### src/rtl/view_pkg.sv
// view_pkg: shared view codes, FSM state encoding and default parameter
// values for the view sequencer and its button debouncers.
package view_pkg;

   // View codes carried on the view output and used to pick a sample stream
   localparam logic [1:0] VIEW_UPSAMPLED = 2'd0;
   localparam logic [1:0] VIEW_SHAPED    = 2'd1;
   localparam logic [1:0] VIEW_FILTERED  = 2'd2;
   localparam logic [1:0] VIEW_MODULATOR = 2'd3;

   // Sequencer FSM: either showing a view or blanking the output
   typedef enum logic [0:0] {
      ST_SHOW  = 1'b0,
      ST_BLANK = 1'b1
   } state_t;

   // Default parameter values
   localparam int DEBOUNCE_CYCLES_DEF = 50000;
   localparam int BLANK_CYCLES_DEF    = 256;
   localparam int DATA_W_DEF          = 12;
   localparam int AUTO_PERIOD_DEF     = 50000000;

   // Next view in the auto-advance rotation; 3 wraps back to 0
   function automatic logic [1:0] next_view(input logic [1:0] v);
      return v + 2'd1;
   endfunction

endpackage

### src/rtl/button_debounce.sv
// button_debounce: two-flop synchronizer, stability counter and a one-cycle
// press pulse on each accepted 0->1 change of one raw push-button.
module button_debounce
   import view_pkg::*;
#(
   parameter int DEBOUNCE_CYCLES = DEBOUNCE_CYCLES_DEF
) (
   input  logic clock,
   input  logic reset,
   input  logic button,
   output logic press
);

   localparam int CNT_W = (DEBOUNCE_CYCLES > 1) ? $clog2(DEBOUNCE_CYCLES) : 1;
   localparam logic [CNT_W-1:0] CNT_LAST = CNT_W'(DEBOUNCE_CYCLES - 1);

   logic             sync_0;
   logic             sync_1;
   logic             level;
   logic [CNT_W-1:0] stable_cnt;
   logic             accept;

   // Bring the asynchronous button into the clock domain
   always_ff @(posedge clock) begin
      if (!reset) begin
         sync_0 <= 1'b0;
         sync_1 <= 1'b0;
      end else begin
         sync_0 <= button;
         sync_1 <= sync_0;
      end
   end

   // The last of DEBOUNCE_CYCLES consecutive samples that differ from level
   assign accept = (sync_1 != level) && (stable_cnt == CNT_LAST);

   // Count disagreeing samples; any agreeing sample restarts the count
   always_ff @(posedge clock) begin
      if (!reset) begin
         stable_cnt <= '0;
         level      <= 1'b0;
         press      <= 1'b0;
      end else begin
         press <= accept && sync_1;
         if (sync_1 == level) begin
            stable_cnt <= '0;
         end else if (accept) begin
            stable_cnt <= '0;
            level      <= sync_1;
         end else begin
            stable_cnt <= stable_cnt + CNT_W'(1);
         end
      end
   end

endmodule

### src/rtl/view_sequencer.sv
// view_sequencer: selects one of four sample streams for display, switching
// views on debounced button presses and blanking the output for BLANK_CYCLES
// cycles around every change. Define VIEW_AUTO_CYCLE_EN to add an idle timer
// that auto-advances to the next view after AUTO_PERIOD quiet cycles.
//
// Streaming: sig_valid qualifies all four sig_n inputs in the same cycle;
// out_valid/out_data follow one cycle later, and out_data holds its last
// value while sig_valid is low. There is no backpressure.
module view_sequencer
   import view_pkg::*;
#(
   parameter int DEBOUNCE_CYCLES = DEBOUNCE_CYCLES_DEF,
   parameter int BLANK_CYCLES    = BLANK_CYCLES_DEF,
   parameter int DATA_W          = DATA_W_DEF,
   parameter int AUTO_PERIOD     = AUTO_PERIOD_DEF
) (
   input  logic              clock,
   input  logic              reset,
   input  logic [3:0]        button,
   input  logic [DATA_W-1:0] sig_0,
   input  logic [DATA_W-1:0] sig_1,
   input  logic [DATA_W-1:0] sig_2,
   input  logic [DATA_W-1:0] sig_3,
   input  logic              sig_valid,
   output logic [DATA_W-1:0] out_data,
   output logic              out_valid,
   output logic [1:0]        view,
   output logic              blanking,
   output logic              debug_state,
   output logic [1:0]        debug_pending
);

   localparam int BLANK_W = (BLANK_CYCLES > 1) ? $clog2(BLANK_CYCLES) : 1;
   localparam logic [BLANK_W-1:0] BLANK_LOAD = BLANK_W'(BLANK_CYCLES - 1);

   logic [3:0]         press;
   logic               press_any;
   logic [1:0]         press_view;
   logic               auto_fire;

   state_t             state_q;
   state_t             state_d;
   logic [1:0]         pending_q;
   logic [1:0]         pending_d;
   logic [1:0]         view_q;
   logic [BLANK_W-1:0] blank_cnt;
   logic               load_blank;
   logic               take_view;
   logic [DATA_W-1:0]  sig_sel;

   // One debouncer per button
   genvar gi;
   generate
      for (gi = 0; gi < 4; gi++) begin : g_btn
         button_debounce #(
            .DEBOUNCE_CYCLES(DEBOUNCE_CYCLES)
         ) u_btn (
            .clock (clock),
            .reset (reset),
            .button(button[gi]),
            .press (press[gi])
         );
      end
   endgenerate

   // Fixed priority among simultaneous pulses: lowest index wins
   always_comb begin
      press_any  = |press;
      press_view = VIEW_UPSAMPLED;
      for (int k = 3; k >= 0; k--) begin
         if (press[k]) press_view = 2'(k);
      end
   end

`ifdef VIEW_AUTO_CYCLE_EN
   localparam int IDLE_W = (AUTO_PERIOD > 1) ? $clog2(AUTO_PERIOD) : 1;
   localparam logic [IDLE_W-1:0] IDLE_LAST = IDLE_W'(AUTO_PERIOD - 1);

   logic [IDLE_W-1:0] idle_cnt;

   // A press pulse in the same cycle takes precedence over the timer
   assign auto_fire = (state_q == ST_SHOW) && !press_any && (idle_cnt == IDLE_LAST);

   // Idle time spent in SHOW; any press pulse or blanking restarts it
   always_ff @(posedge clock) begin
      if (!reset || (state_q == ST_BLANK) || press_any || auto_fire) begin
         idle_cnt <= '0;
      end else begin
         idle_cnt <= idle_cnt + IDLE_W'(1);
      end
   end
`else
   // Auto-advance is not built; AUTO_PERIOD is positive so this never fires
   assign auto_fire = (AUTO_PERIOD < 0);
`endif

   // FSM state register
   always_ff @(posedge clock) begin
      if (!reset) begin
         state_q <= ST_SHOW;
      end else begin
         state_q <= state_d;
      end
   end

   // FSM next state
   always_comb begin
      state_d = state_q;
      case (state_q)
         ST_SHOW: begin
            if ((press_any && (press_view != view_q)) || auto_fire) state_d = ST_BLANK;
         end
         ST_BLANK: begin
            if (!press_any && (blank_cnt == '0)) state_d = ST_SHOW;
         end
         default: state_d = ST_SHOW;
      endcase
   end

   // FSM outputs: counter load, pending update, view commit
   always_comb begin
      load_blank = 1'b0;
      take_view  = 1'b0;
      pending_d  = pending_q;
      case (state_q)
         ST_SHOW: begin
            if (press_any && (press_view != view_q)) begin
               load_blank = 1'b1;
               pending_d  = press_view;
            end else if (auto_fire) begin
               load_blank = 1'b1;
               pending_d  = next_view(view_q);
            end
         end
         ST_BLANK: begin
            // Latest press wins, even one naming the view already shown
            if (press_any) begin
               load_blank = 1'b1;
               pending_d  = press_view;
            end else if (blank_cnt == '0) begin
               take_view = 1'b1;
            end
         end
         default: begin
            load_blank = 1'b0;
         end
      endcase
   end

   // Pending view, blank countdown and the displayed view
   always_ff @(posedge clock) begin
      if (!reset) begin
         pending_q <= VIEW_UPSAMPLED;
         blank_cnt <= '0;
         view_q    <= VIEW_UPSAMPLED;
      end else begin
         pending_q <= pending_d;
         if (load_blank) begin
            blank_cnt <= BLANK_LOAD;
         end else if ((state_q == ST_BLANK) && (blank_cnt != '0)) begin
            blank_cnt <= blank_cnt - BLANK_W'(1);
         end
         if (take_view) view_q <= pending_q;
      end
   end

   // Stream belonging to the displayed view
   always_comb begin
      sig_sel = sig_0;
      case (view_q)
         VIEW_UPSAMPLED: sig_sel = sig_0;
         VIEW_SHAPED:    sig_sel = sig_1;
         VIEW_FILTERED:  sig_sel = sig_2;
         VIEW_MODULATOR: sig_sel = sig_3;
         default:        sig_sel = sig_0;
      endcase
   end

   // Output register: one cycle latency, zeros while blanking, hold when idle
   always_ff @(posedge clock) begin
      if (!reset) begin
         out_valid <= 1'b0;
         out_data  <= '0;
      end else begin
         out_valid <= sig_valid;
         if (sig_valid) begin
            out_data <= (state_q == ST_BLANK) ? '0 : sig_sel;
         end
      end
   end

   assign view          = view_q;
   assign blanking      = (state_q == ST_BLANK);
   assign debug_state   = state_q;
   assign debug_pending = pending_q;

endmodule

### config.mk
export PLATFORM = asap7
export DESIGN_NAME = view_sequencer
export DESIGN_NICKNAME = d
export VERILOG_FILES = /design/src/rtl/view_pkg.sv /design/src/rtl/button_debounce.sv /design/src/rtl/view_sequencer.sv
export SDC_FILE = /design/constraint.sdc
export NUM_CORES = 1
export LEC_CHECK = 0
export ABC_AREA = 0
export ABC_CLOCK_PERIOD_IN_PS = 320
export BUFFER_PORTS_ARGS = -buffer_cell BUFx4_ASAP7_75t_R
export CORE_ASPECT_RATIO = 1.2
export CORE_MARGIN = 1.5
export CORE_UTILIZATION = 55
export CORNER = TC
export DETAILED_ROUTE_END_ITERATION = 10
export PLACE_DENSITY = 0.79
export SYNTH_ARGS = -nofsm -noshare
export SYNTH_HDL_FRONTEND = slang
export SYNTH_HIERARCHICAL = 1
export SYNTH_MINIMUM_KEEP_SIZE = 0
export SYNTH_SLANG_ARGS = --single-unit
export TNS_END_PERCENT = 1
### constraint.sdc
# times in ps, capacitances in fF
create_clock -name clock -period 320 [get_ports clock]
set_input_delay 32 -clock clock [delete_from_list [all_inputs] [get_ports clock]]
set_output_delay 32 -clock clock [all_outputs]
set_load 1 [all_outputs]
# Yosys cells after proc, flatten, opt, wreduce, memory -nomap -nowiden
# Index checks and enable logic that the tools add are counted.
# totals
word_cells,100
ff_bits,106
# op_classes
bitwise_logic,6
n_eq_ne,18
n_addsub,5
muxes,19
n_reduce_logical,26
# ops
operator,count
adder 16 x 1 -> 16 bit (second input constant),4
== test 16 bit (second input constant),4
one-hot mux 12 bit (4 select lines),1
two-way mux 8 bit,2
two-way mux 12 bit,1
two-way mux 2 bit,6
OR reduction 3 bit,4
logical AND 1 bit,11
AND reduction 2 bit,5
logical NOT 8 bit,1
nonzero test 8 bit,1
subtractor 8 x 1 -> 8 bit (second input constant),1
two-way mux 1 bit,6
inverter 1 bit,6
== test 1 bit,4
== test 2 bit (second input constant),2
inequality test 1 bit,4
inequality test 2 bit (second input constant),2
one-hot mux 1 bit (2 select lines),2
one-hot mux 2 bit (2 select lines),1
OR reduction 4 bit,1
== test 2 x 1 -> 1 bit (second input constant),1
logical NOT 2 bit,1
inequality test 2 bit,1
other kinds (2),2

# Longest topological paths before layout
# Gate-level depths: netlist (run 1).
# depth
ltp_word,9
depth_mapped,7
mapped_depth_nobuf,6

# Modules after synthesis
# Netlist (run 1), hierarchy kept.
# by_module_without_submodules
module,cells_each,area_each_um2,n_inst
button_debounce,102,13.647,4
view_sequencer,239,26.842,1

# Worst setup path after synthesis (run 1)
# No wires, ideal clock.
# synth_path
path_type,register to register
startpoint,register g_btn[0].u_btn.stable_cnt[1]
endpoint,register g_btn[0].u_btn.stable_cnt[8]
path_stages_with_launch,6
required_ps,303.1
slack_ps,48.0
t_arrival_ps,255.1
cell_sequence,DFFHQNx1 OR5x1 BUFx2 OR4x1 XOR2x2 AND2x2
# synth_between
elab_chain_cells,3
elab_cells_between_ends,4
cone_classes,add/sub (1); eq/ne (1); reduce/logical (2)
# synth_lines
element,line,text
"start, declared",button_debounce.sv:20,logic [CNT_W-1:0] stable_cnt;
"start signal, assigned",button_debounce.sv:51,stable_cnt <= stable_cnt + CNT_W'(1);
branches (longest 3 deep; another with adder 16 x 1 -> 16 bit),--,
# Several ways; the timed one is not identified.
# A chain may end at the register's enable or synchronous reset.

# Worst setup path after layout (run 1)
# layout_path
startpoint,"register view_q[0], in the netlist view[0]"
endpoint,output port view[0]
# layout_lines
element,line,text
"start, declared",view_sequencer.sv:45,logic [1:0] view_q;
"start signal, assigned",view_sequencer.sv:163,if (take_view) view_q <= pending_q;
"end, declared",view_sequencer.sv:27,"output logic [1:0] view,"
# No word-level cell between the ends.

==> results of run 1 <==
-- through the flow --
| stage | hold WS, ps | cells | instance area, um2 | total power, mW | setup WS, ps |
|---|---|---|---|---|---|
| global route | 0.0216 | 819 | 92.1 | 0.709 | 27.7 |
| detailed placement | 61.0 | 797 | 89.6 | 0.468 | 41.6 |
| finish | 5.21 | 819 | 92.1 | 0.692 | 27.9 |
| global placement | 61.5 | 797 | 89.6 | 0.468 | 49.1 |
| floorplan | 38.0 | 647 | 81.4 | 0.442 | 48.0 |
| CTS | 2.44 | 817 | 91.9 | 0.695 | 36.4 |
-- cell families (layout without fill, tap and decap cells) --
family	after synthesis	count (layout)	share of synthesized area [%]
xor gates and xnor gates	24	24	4.78
AOI/OAI and AO/OA	115	115	16.7
and+or+nand+nor	262	262	30.7
buffers and inverters	140	216	9.85
DFF	106	106	38.0
-- Yosys cell counts (15+ instances only) --
| library cell | count | area share (%) |
|---|---|---|
| AND2x2 | 37 | 4.0 |
| AND3x1 | 42 | 4.5 |
| AND4x1 | 19 | 2.4 |
| BUFx2 | 15 | 1.3 |
| DFFHQNx1 | 106 | 38 |
| INVx1 | 108 | 5.8 |
| NAND2x1 | 45 | 4.8 |
| NOR2x1 | 20 | 2.1 |
| OA211x2 | 43 | 6.2 |
| OA21x2 | 23 | 2.9 |
| OAI21x1 | 22 | 3.2 |
| OR3x1 | 29 | 3.1 |
| OR4x1 | 35 | 4.4 |
-- how the worst max path moves through the flow --
stage / start / endpoint / slack, ps / cells after the start
finish: view[0] / view[0] / 28 / 3
global route: g_btn[1].u_btn/stable_cnt[1] / g_btn[1].u_btn/stable_cnt[13] / 28 / 4
CTS: g_btn[1].u_btn/stable_cnt[1] / g_btn[1].u_btn/stable_cnt[13] / 36 / 4
detailed placement: g_btn[1].u_btn/stable_cnt[1] / g_btn[1].u_btn/stable_cnt[13] / 42 / 4
global placement: g_btn[2].u_btn/stable_cnt[1] / g_btn[2].u_btn/stable_cnt[12] / 49 / 4
floorplan: g_btn[0].u_btn/stable_cnt[1] / g_btn[0].u_btn/stable_cnt[8] / 48 / 5
-- power by group through the flow --
stage | combinational, mW | clock (mW) | sequential, mW
floorplan | 0.0297 | 0 | 0.412
global placement | 0.0549 | 0 | 0.413
detailed placement | 0.0552 | 0 | 0.413
CTS | 0.0564 | 0.243 | 0.396
global route | 0.0590 | 0.254 | 0.396
finish | 0.0562 | 0.240 | 0.396
-- area by class of cell --
type                       count  area [um2]  share of cell area [%]
timing repair buffer          90        8.97                    9.74
multi-input combinational    401        42.5                    46.2
sequential                   106        30.9                    33.6
clock inverter                 2       0.190                   0.206
inverter                     110        4.86                    5.27
clock buffer                  14        1.82                    1.98
tap                           96        2.80                    3.04
-- state kept, by name, indices dropped and copies added, names as in the netlist --
| signal | flops |
|---|---|
| blanking | 1 |
| out_valid | 1 |
| g_btn.u_btn/level | 4 |
| g_btn.u_btn/stable_cnt | 64 |
| view | 2 |
| debug_pending | 2 |
| g_btn.u_btn/press | 4 |
| out_data | 12 |
| blank_cnt | 8 |
| g_btn.u_btn/sync_1 | 4 |
| g_btn.u_btn/sync_0 | 4 |
-- per-layer routing --
layer | up-vias | part of all wire [%] | GRT usage (%)
M2 | 3041 | 41 | 18.3
M6 | 0 | 0 | 0
M7 | - | 0 | 0
M5 | 0 | 2.2 | 2.19
M4 | 36 | 8.0 | 2.04
M3 | 277 | 49 | 15.5
M1 | 2344 | - | -
-- worst register-to-register path: stages (launching register included) --
cell	delay (ps)
DFFHQNx1	76
OR4x1	55
OR5x1	55
OA31x2	43
OA211x2	53
==> flow_summary_export.csv, run 1 <==
group,metric,value,unit
final_layout,mostFrequentLayoutCell,"INVx1",
worst_setup_path,r2r-end,"g_btn[1].u_btn/stable_cnt[13]",
clock_tree,cts_sinks,106,
yosys,netlist-cell-type-count,34,
final_layout,fill_cells,736,
detailed_routing,detail-route-antenna-nets,0,
timing,rsz0062_at_grt,"false",
detailed_routing,finalWirelength,1480,um
timing,fin_skew,5.35,ps
pwr,power_switching,0.154,mW
yosys,synth_top_flop_cell,"DFFHQNx1",
global_routing,grt_max_degree,50,
worst_setup_path,start_kind,"flip-flop",
clock_tree,cts_max_path_buffers,2,
yosys,synth_area_per_cell,0.126,um2
timing,tightest_slew,96.4,ps
detailed_routing,first_pass_iters,4,
worst_setup_path,cpMaxStageDelayCell,"DFFHQNx2",
clock_tree,cts_tree,"done",
floorplan,start_util,56.8,%
worst_setup_path,cp.required,288,ps
detailed_routing,drt-m2-wl,602,um
yosys,ys_seq_area_share,38.0,%
timing,fin_crit_sh,91.3,%
global_routing,grt.total_usage,7.83,%
yosys,ys_warn_count,36,
detailed_routing,drtIter0Drc,101,
final_layout,area_delta_synth_final,13.1,%
final_layout,diodes,0,
worst_setup_path,slowest_delay,83,ps
yosys,syn_nets,702,
pwr,power_frac_comb,8.1,%
pwr,peakVddDrop,0.00556,V
clock_tree,cts.htree.levels,3,
floorplan,io_pins,74,
pwr,p_seq_share,57.2,%
yosys,syn_area,81.4,um2
pwr,total_leakage_power,86.4,nW
yosys,async_flop_share,0,%
min_path,hold_class,"in2reg",
clock_tree,root_buffer,"BUFx4",
floorplan,dieArea,230,um2
yosys,synthCells,647,
worst_setup_path,end_kind,"primary output",
worst_setup_path,reg2reg_from,"g_btn[1].u_btn/stable_cnt[1]",
min_path,worstHoldStart,"button[0]",
final_layout,layout-drive-gt1-share,35.3,%
global_routing,gr-total-overflow,0,
worst_setup_path,cp.arrival,260,ps
pwr,powerDensity,7520,mW/mm2
clock_tree,post-cts-setup-buffer-count,0,
placed_design,finalWeightedCongestion,0.554,
worst_setup_path,worst-setup-path-type,"reg2out",
final_layout,final_cell_mix,"108 x INVx1, 105 x DFFHQNx1, 82 x BUFx4",
clock_tree,cts_made_buffers,9,
final_layout,fin_util,64.2,%
timing,hold_viol,0,
detailed_routing,wl_m3,728,um
floorplan,die_w,14.1,um
global_routing,grt_pass1_vias,5293,
worst_setup_path,worst-path-buf-inv,3,
floorplan,core_area,143,um2
min_path,hold_path_end,"g_btn[0].u_btn/sync_0",
timing,tns,0,ps
detailed_routing,drcViolationCount,0,
worst_setup_path,cp_max_fo,49,
worst_setup_path,critPathTopFamily,"buffers and inverters",
detailed_routing,dr_total_vias,5698,
pwr,p_clk_share,34.7,%
floorplan,chipHeight,16.3,um
detailed_routing,wl_per_cell,1.81,um
clock_tree,ctsResizeCount,0,
clock_tree,clkTransAtPathRegs,31,ps
worst_setup_path,rr_worst_depth,4,
final_layout,final_nets,773,
clock_tree,clock_latency,67,ps
run,maxCapViolations,0,
status,status,"completed",
global_routing,grt_pass1_wl,2420,um
floorplan,rows,48,
worst_setup_path,r2r_setup_slack,34,ps
placed_design,port_buffers,73,
detailed_routing,via_per_inst,6.96,
min_path,worstHoldPathCells,3,
timing,max_freq,3.42,GHz
timing,setup_viol,0,
timing,finalMaxSlewViolations,0,
pwr,swShare,22.2,%
worst_setup_path,crit_chain,"BUFx10, INVx1, BUFx4",
clock_tree,hold_buffers,4,
detailed_routing,wl_m4,119,um
placed_design,dp_hpwl,1120,um
yosys,ys_ff_latch,106,
pwr,internal-power,0.538,mW
timing,relSlewSlack,69.9,%
timing,post-route-min-period,292,ps
(Power assumes the default switching activity.)
==> run 2, diff against run 1 <==
--- a/config.mk
+++ b/config.mk
@@ -14,6 +14,7 @@
 export CORNER = TC
 export DETAILED_ROUTE_END_ITERATION = 10
 export PLACE_DENSITY = 0.79
+export RECOVER_POWER = 50
 export SYNTH_ARGS = -nofsm -noshare
 export SYNTH_HDL_FRONTEND = slang
 export SYNTH_HIERARCHICAL = 1
==> run 2 against run 1 <==
Compared with the run above: count of clock-buffer cells in the layout stayed put; die area stayed put; critical endpoint unchanged; register-to-register slack hardly changed; power hardly changed; via count is 0.11% higher.
==> flow_summary_export.csv, run 2 (synthesized netlist as in run 1, its figures left out) <==
group,metric,value,unit
clock_tree,cts.htree.levels,3,
floorplan,rows,48,
floorplan,start_util,56.8,%
final_layout,final_nets,773,
final_layout,layout-drive-gt1-share,34.7,%
final_layout,largest_reg_flops,64,
timing,relSlewSlack,62.6,%
global_routing,m2_usage,18.3,%
detailed_routing,finalWirelength,1490,um
timing,fin_skew,5.17,ps
worst_setup_path,worst-setup-path-type,"reg2out",
detailed_routing,dr_total_vias,5704,
placed_design,pre_cts_slack,41.6,ps
global_routing,gr-total-overflow,0,
min_path,hold_class,"in2reg",
floorplan,dieArea,230,um2
global_routing,grt_pass1_wl,2420,um
floorplan,die_w,14.1,um
floorplan,chipHeight,16.3,um
timing,max_freq,3.35,GHz
detailed_routing,via_per_inst,6.96,
clock_tree,cts_made_buffers,9,
worst_setup_path,reg2reg_from,"g_btn[1].u_btn/stable_cnt[1]",
worst_setup_path,worst-path-buf-inv,3,
run,maxCapViolations,0,
global_routing,grt_util_m3,15.5,%
timing,timing.hold.ws,5.21,ps
worst_setup_path,cp.required,288,ps
detailed_routing,detail-route-antenna-nets,0,
min_path,hold_path_end,"g_btn[0].u_btn/sync_0",
timing,rsz0062_at_grt,"false",
global_routing,busiest_layer,"M2",
timing,post-route-min-period,298,ps
worst_setup_path,r2r_setup_slack,34,ps
final_layout,reg_top3,"g_btn.u_btn/stable_cnt (64), out_data (12), blank_cnt (8)",
clock_tree,cts_sinks,106,
final_layout,diodes,0,
final_layout,mostFrequentLayoutCell,"INVx1",
detailed_routing,drcViolationCount,0,
floorplan,core_area,143,um2
timing,tightest_slew,120,ps
worst_setup_path,start_kind,"flip-flop",
detailed_routing,wl_per_cell,1.81,um
timing,finalMaxSlewViolations,0,
detailed_routing,first_pass_iters,4,
global_routing,gr-usage-m4,2.04,%
detailed_routing,drtIter0Drc,103,
placed_design,finalWeightedCongestion,0.554,
clock_tree,cts_max_path_buffers,2,
final_layout,largest-register,"g_btn.u_btn/stable_cnt",
pwr,peakVddDrop,0.00556,V
worst_setup_path,slowest_delay,86,ps
timing,tns,0,ps
clock_tree,root_buffer,"BUFx4",
floorplan,io_pins,74,
worst_setup_path,cp_max_fo,49,
worst_setup_path,crit_chain,"BUFx10, INVx1, BUFx4",
placed_design,port_buffers,73,
clock_tree,clock_latency,67,ps
clock_tree,cts_tree,"done",
global_routing,grt.total_usage,7.83,%
placed_design,dp_hpwl,1120,um
pwr,total_leakage_power,85.8,nW
clock_tree,ctsResizeCount,0,
worst_setup_path,cp.arrival,266,ps
worst_setup_path,critPathTopFamily,"buffers and inverters",
final_layout,area_delta_synth_final,12.9,%
pwr,powerDensity,7520,mW/mm2
timing,hold_viol,0,
worst_setup_path,end_kind,"primary output",
min_path,worstHoldStart,"button[0]",
clock_tree,post-cts-setup-buffer-count,0,
worst_setup_path,cpMaxStageDelayCell,"DFFHQNx1",
worst_setup_path,r2r-end,"g_btn[1].u_btn/stable_cnt[13]",
timing,fin_crit_sh,93.2,%
timing,setup_ws,21.8,ps
clock_tree,clkTransAtPathRegs,30,ps
worst_setup_path,rr_worst_depth,4,
global_routing,grt_max_degree,50,
min_path,worstHoldPathCells,3,
timing,setup_viol,0,
global_routing,grt_pass1_vias,5293,
status,status,"completed",
clock_tree,hold_buffers,4,
final_layout,final_cell_mix,"110 x INVx1, 106 x DFFHQNx1, 81 x BUFx4",
run 2: cell count changes in the layout (fill, tap and decap cells not counted):
cell	before	now
INVx2	1	0
AND4x1	19	20
BUFx2	8	13
DFFHQNx2	1	0
AND4x2	1	0
INVx3	2	1
BUFx4	82	81
DFFHQNx1	105	106
INVx1	108	110
BUFx3	10	6
run 2: worst max-delay path by stage:
| stage | start | endpoint | depth (start not counted) |
|---|---|---|---|
| 3_5_place_dp | g_btn[1].u_btn/stable_cnt[1] | g_btn[1].u_btn/stable_cnt[13] | 4 |
| 5_1_grt | view[0] | view[0] | 3 |
| 4_1_cts | g_btn[1].u_btn/stable_cnt[1] | g_btn[1].u_btn/stable_cnt[13] | 4 |
| 3_3_place_gp | g_btn[2].u_btn/stable_cnt[1] | g_btn[2].u_btn/stable_cnt[12] | 4 |
| 6_report | view[0] | view[0] | 3 |
| 2_1_floorplan | g_btn[0].u_btn/stable_cnt[1] | g_btn[0].u_btn/stable_cnt[8] | 5 |
run 2: where the power goes:
group	switching (mW)	internal [mW]	leakage (nW)
combinational	0.0214	0.0345	59.9
clock	0.130	0.110	2.60
sequential	0.00247	0.393	23.3
run 2: routing by layer:
layer | part of all wire, % | routed length [um] | up-vias
M3 | 49 | 728 | 276
M7 | 0 | 0 | -
M1 | - | - | 2344
M6 | 0 | 0 | 0
M5 | 2.2 | 33 | 0
M2 | 41 | 604 | 3048
M4 | 7.9 | 118 | 36
run 2: worst reg2reg max path, stage by stage (launching register included):
cell and delay [ps]:
DFFHQNx1 76, OR4x1 55, OR5x1 55, OA31x2 43, OA211x2 53
run 2: final cells by class:
type	count	area [um2]
well taps	96	2.80
inverters	110	4.81
fillers	736	51.6
flip-flops and latches	106	30.9
clock inverters	2	0.190
clock buffers	14	1.82
repair buffers	90	8.88
multi-input cells	401	42.5
run 2: per-stage QoR:
step	util [%]	instance area [um2]	total power, mW	cells
after floorplan	-	81.4	0.442	647
after global placement	62.5	89.6	0.468	797
after detailed placement	62.5	89.6	0.468	797
after CTS	64.1	91.9	0.695	817
after global routing	64.1	91.9	0.709	819
final	64.1	91.9	0.691	819
==> run 3, diff against run 2 <==
--- a/config.mk
+++ b/config.mk
@@ -5,7 +5,7 @@
 export SDC_FILE = /design/constraint.sdc
 export NUM_CORES = 1
 export LEC_CHECK = 0
-export ABC_AREA = 0
+export ABC_AREA = 1
 export ABC_CLOCK_PERIOD_IN_PS = 320
 export BUFFER_PORTS_ARGS = -buffer_cell BUFx4_ASAP7_75t_R
 export CORE_ASPECT_RATIO = 1.2
==> run 3 against run 2 <==
Compared with the run above: non-clock buffer count shrank 6; wire length is 6.9% higher; cell area rose by 18%; die area is 17% higher; synthesized cell count rose by 23%; count of clock-buffer cells in the layout is 2 lower; first-iteration DRC count rose by 4.9%; largest cell class unchanged; highest routed layer unchanged.
==> flow_summary_export.csv, run 3 <==
group,metric,value,unit
timing,tns,0,ps
placed_design,dp.cells,947,
timing,hold_viol,0,
worst_setup_path,r2r_setup_slack,41,ps
global_routing,grt.total_usage,7.36,%
yosys,netlist-cell-type-count,27,
final_layout,fin_cells,967,
yosys,yosysMostFrequentCell,"NOR2x1",
yosys,syn_nets,848,
yosys,synth_top_flop_cell,"DFFHQNx1",
pwr,total_leakage_power,95.4,nW
min_path,hold_class,"in2reg",
worst_setup_path,reg2reg_from,"blank_cnt[0]",
yosys,synth_top_cells_by_area,"DFFHQNx1 31%, NOR2x1 14%, NAND3x1 9.2%, NAND2x1 5.4%, INVx1 4.8%",
yosys,ys_seq_area_share,31.1,%
clock_tree,cts_max_path_buffers,2,
min_path,worstHoldStart,"button[1]",
global_routing,grt_pass1_wl,2700,um
global_routing,gr-total-overflow,0,
timing,max_freq,3.58,GHz
detailed_routing,drtIter0Drc,108,
worst_setup_path,cp.required,375,ps
timing,finalMaxSlewViolations,0,
final_layout,mostFrequentLayoutCell,"NOR2x1",
run,maxCapViolations,0,
clock_tree,root_buffer,"BUFx4",
timing,fin_skew,6.77,ps
clock_tree,clkTransAtPathRegs,32,ps
clock_tree,cts_made_buffers,9,
timing,rsz0062_at_grt,"false",
worst_setup_path,cp.arrival,334,ps
global_routing,grt_pass1_vias,6000,
worst_setup_path,worst-setup-path-type,"reg2reg",
timing,setup_ws,40.8,ps
final_layout,area_delta_synth_final,9.50,%
final_layout,largest_reg_flops,64,
final_layout,layout-drive-gt1-share,27.4,%
global_routing,m2_usage,16.7,%
final_layout,final_cell_mix,"160 x NOR2x1, 110 x INVx1, 106 x DFFHQNx1",
timing,fin_crit_sh,87.3,%
floorplan,io_pins,74,
global_routing,busiest_layer,"M2",
final_layout,final_nets,910,
yosys,yosysTopAreaCellShare,31.1,%
floorplan,rows,54,
clock_tree,post-cts-setup-buffer-count,0,
floorplan,dieArea,270,um2
global_routing,grt_max_degree,34,
timing,timing.hold.ws,6.34,ps
floorplan,start_util,55.8,%
clock_tree,cts_tree,"done",
placed_design,port_buffers,73,
placed_design,pre_cts_slack,45.1,ps
yosys,async_flop_share,0,%
pwr,peakVddDrop,0.00260,V
timing,relSlewSlack,54.6,%
timing,post-route-min-period,279,ps
pwr,powerDensity,6170,mW/mm2
final_layout,largest-register,"g_btn.u_btn/stable_cnt",
yosys,synthCells,793,
yosys,ys_ff_latch,106,
clock_tree,cts.htree.levels,3,
floorplan,core_area,178,um2
global_routing,grt_util_m3,15.6,%
detailed_routing,first_pass_iters,4,
yosys,synth_common_cells,"156 x NOR2x1, 110 x INVx1, 106 x DFFHQNx1",
yosys,ys_warn_count,36,
detailed_routing,via_per_inst,6.26,
worst_setup_path,cp_max_fo,8,
detailed_routing,drcViolationCount,0,
clock_tree,cts_sinks,106,
placed_design,finalWeightedCongestion,0.590,
yosys,syn_area,99.3,um2
floorplan,chipHeight,17.7,um
yosys,synth_area_per_cell,0.125,um2
worst_setup_path,end_kind,"flip-flop",
clock_tree,clock_latency,68,ps
floorplan,die_w,15.3,um
status,status,"completed",
timing,tightest_slew,145,ps
detailed_routing,dr_total_vias,6051,
timing,setup_viol,0,
final_layout,diodes,0,
worst_setup_path,startpoint,"blank_cnt[0]",
worst_setup_path,start_kind,"flip-flop",
global_routing,gr-usage-m4,1.51,%
final_layout,reg_top3,"g_btn.u_btn/stable_cnt (64), out_data (12), blank_cnt (8)",
yosys,yosysTopAreaCell,"DFFHQNx1",
detailed_routing,detail-route-antenna-nets,0,
placed_design,dp_hpwl,1290,um
detailed_routing,wl_per_cell,1.64,um
detailed_routing,finalWirelength,1590,um
## run 3: changes by cell type after synthesis, moves of 22 or more
cell,change
OR4x1,-32
AND3x1,-31
AO22x1,+22
AOI21x1,+37
NAND3x1,+56
OA211x2,-43
NOR2x1,+136
OR3x1,-25
## run 3: logic make-up after synthesis
logic type             count (synthesis)  share of synthesized area, %
AO/OA/AOI/OAI                        135                          15.6
XOR/XNOR                              47                          7.59
buffers and inverters                153                          9.02
flip-flops                           106                          31.1
AND/OR/NAND/NOR                      352                          36.6
## run 3: path summary, 6_finish.rpt
path	to	cells after the start
min reg2reg	g_btn[2].u_btn/sync_1	1
min	g_btn[1].u_btn/sync_0	3
max	blank_cnt[1]	7
max reg2reg	blank_cnt[1]	7
## run 3: critical path, cell delays in order (launching register included)
cell      delay, ps
DFFHQNx1         72
NAND2x1          42
NOR2x2           24
NAND3x1          27
NOR2x2           18
AOI21x1          46
AOI21x1          24
AOI21x1          15
## run 3: cell type report
| cell class | count | area (um2) |
|---|---|---|
| fill | 876 | 69.2 |
| multi-input combinational | 534 | 59.0 |
| sequential | 106 | 30.9 |
| timing repair buffer | 84 | 8.46 |
| inverter | 120 | 5.41 |
| tap | 108 | 3.15 |
| clock buffer | 12 | 1.55 |
| clock inverter | 3 | 0.248 |
## run 3: per-layer routing
layer,wire length [um],vias to the layer above
M7,0,-
M6,0,0
M5,19,0
M4,105,15
M3,802,195
M2,660,3252
M1,-,2589
## run 3: what timing repair did
| item | 4_1_cts | 5_1_grt |
|---|---|---|
| hold buffers | 4 | 1 |
| endpoints found under the hold margin | 4 | 1 |
| gates resized for setup | 0 | 0 |
## run 3: report_power, final
part | internal [mW] | total, mW | switching [mW]
clock network | 0.0954 | 0.223 | 0.128
logic | 0.0312 | 0.0506 | 0.0193
registers | 0.393 | 0.396 | 0.00321
## run 3: stage by stage
stage	utilization (%)	total power [mW]	instance area [um2]
detailed placement	60.1	0.464	107
finish	61.1	0.670	109
floorplan	-	0.438	99.3
global placement	60.1	0.463	107
CTS	61.3	0.675	109
global route	61.1	0.688	109
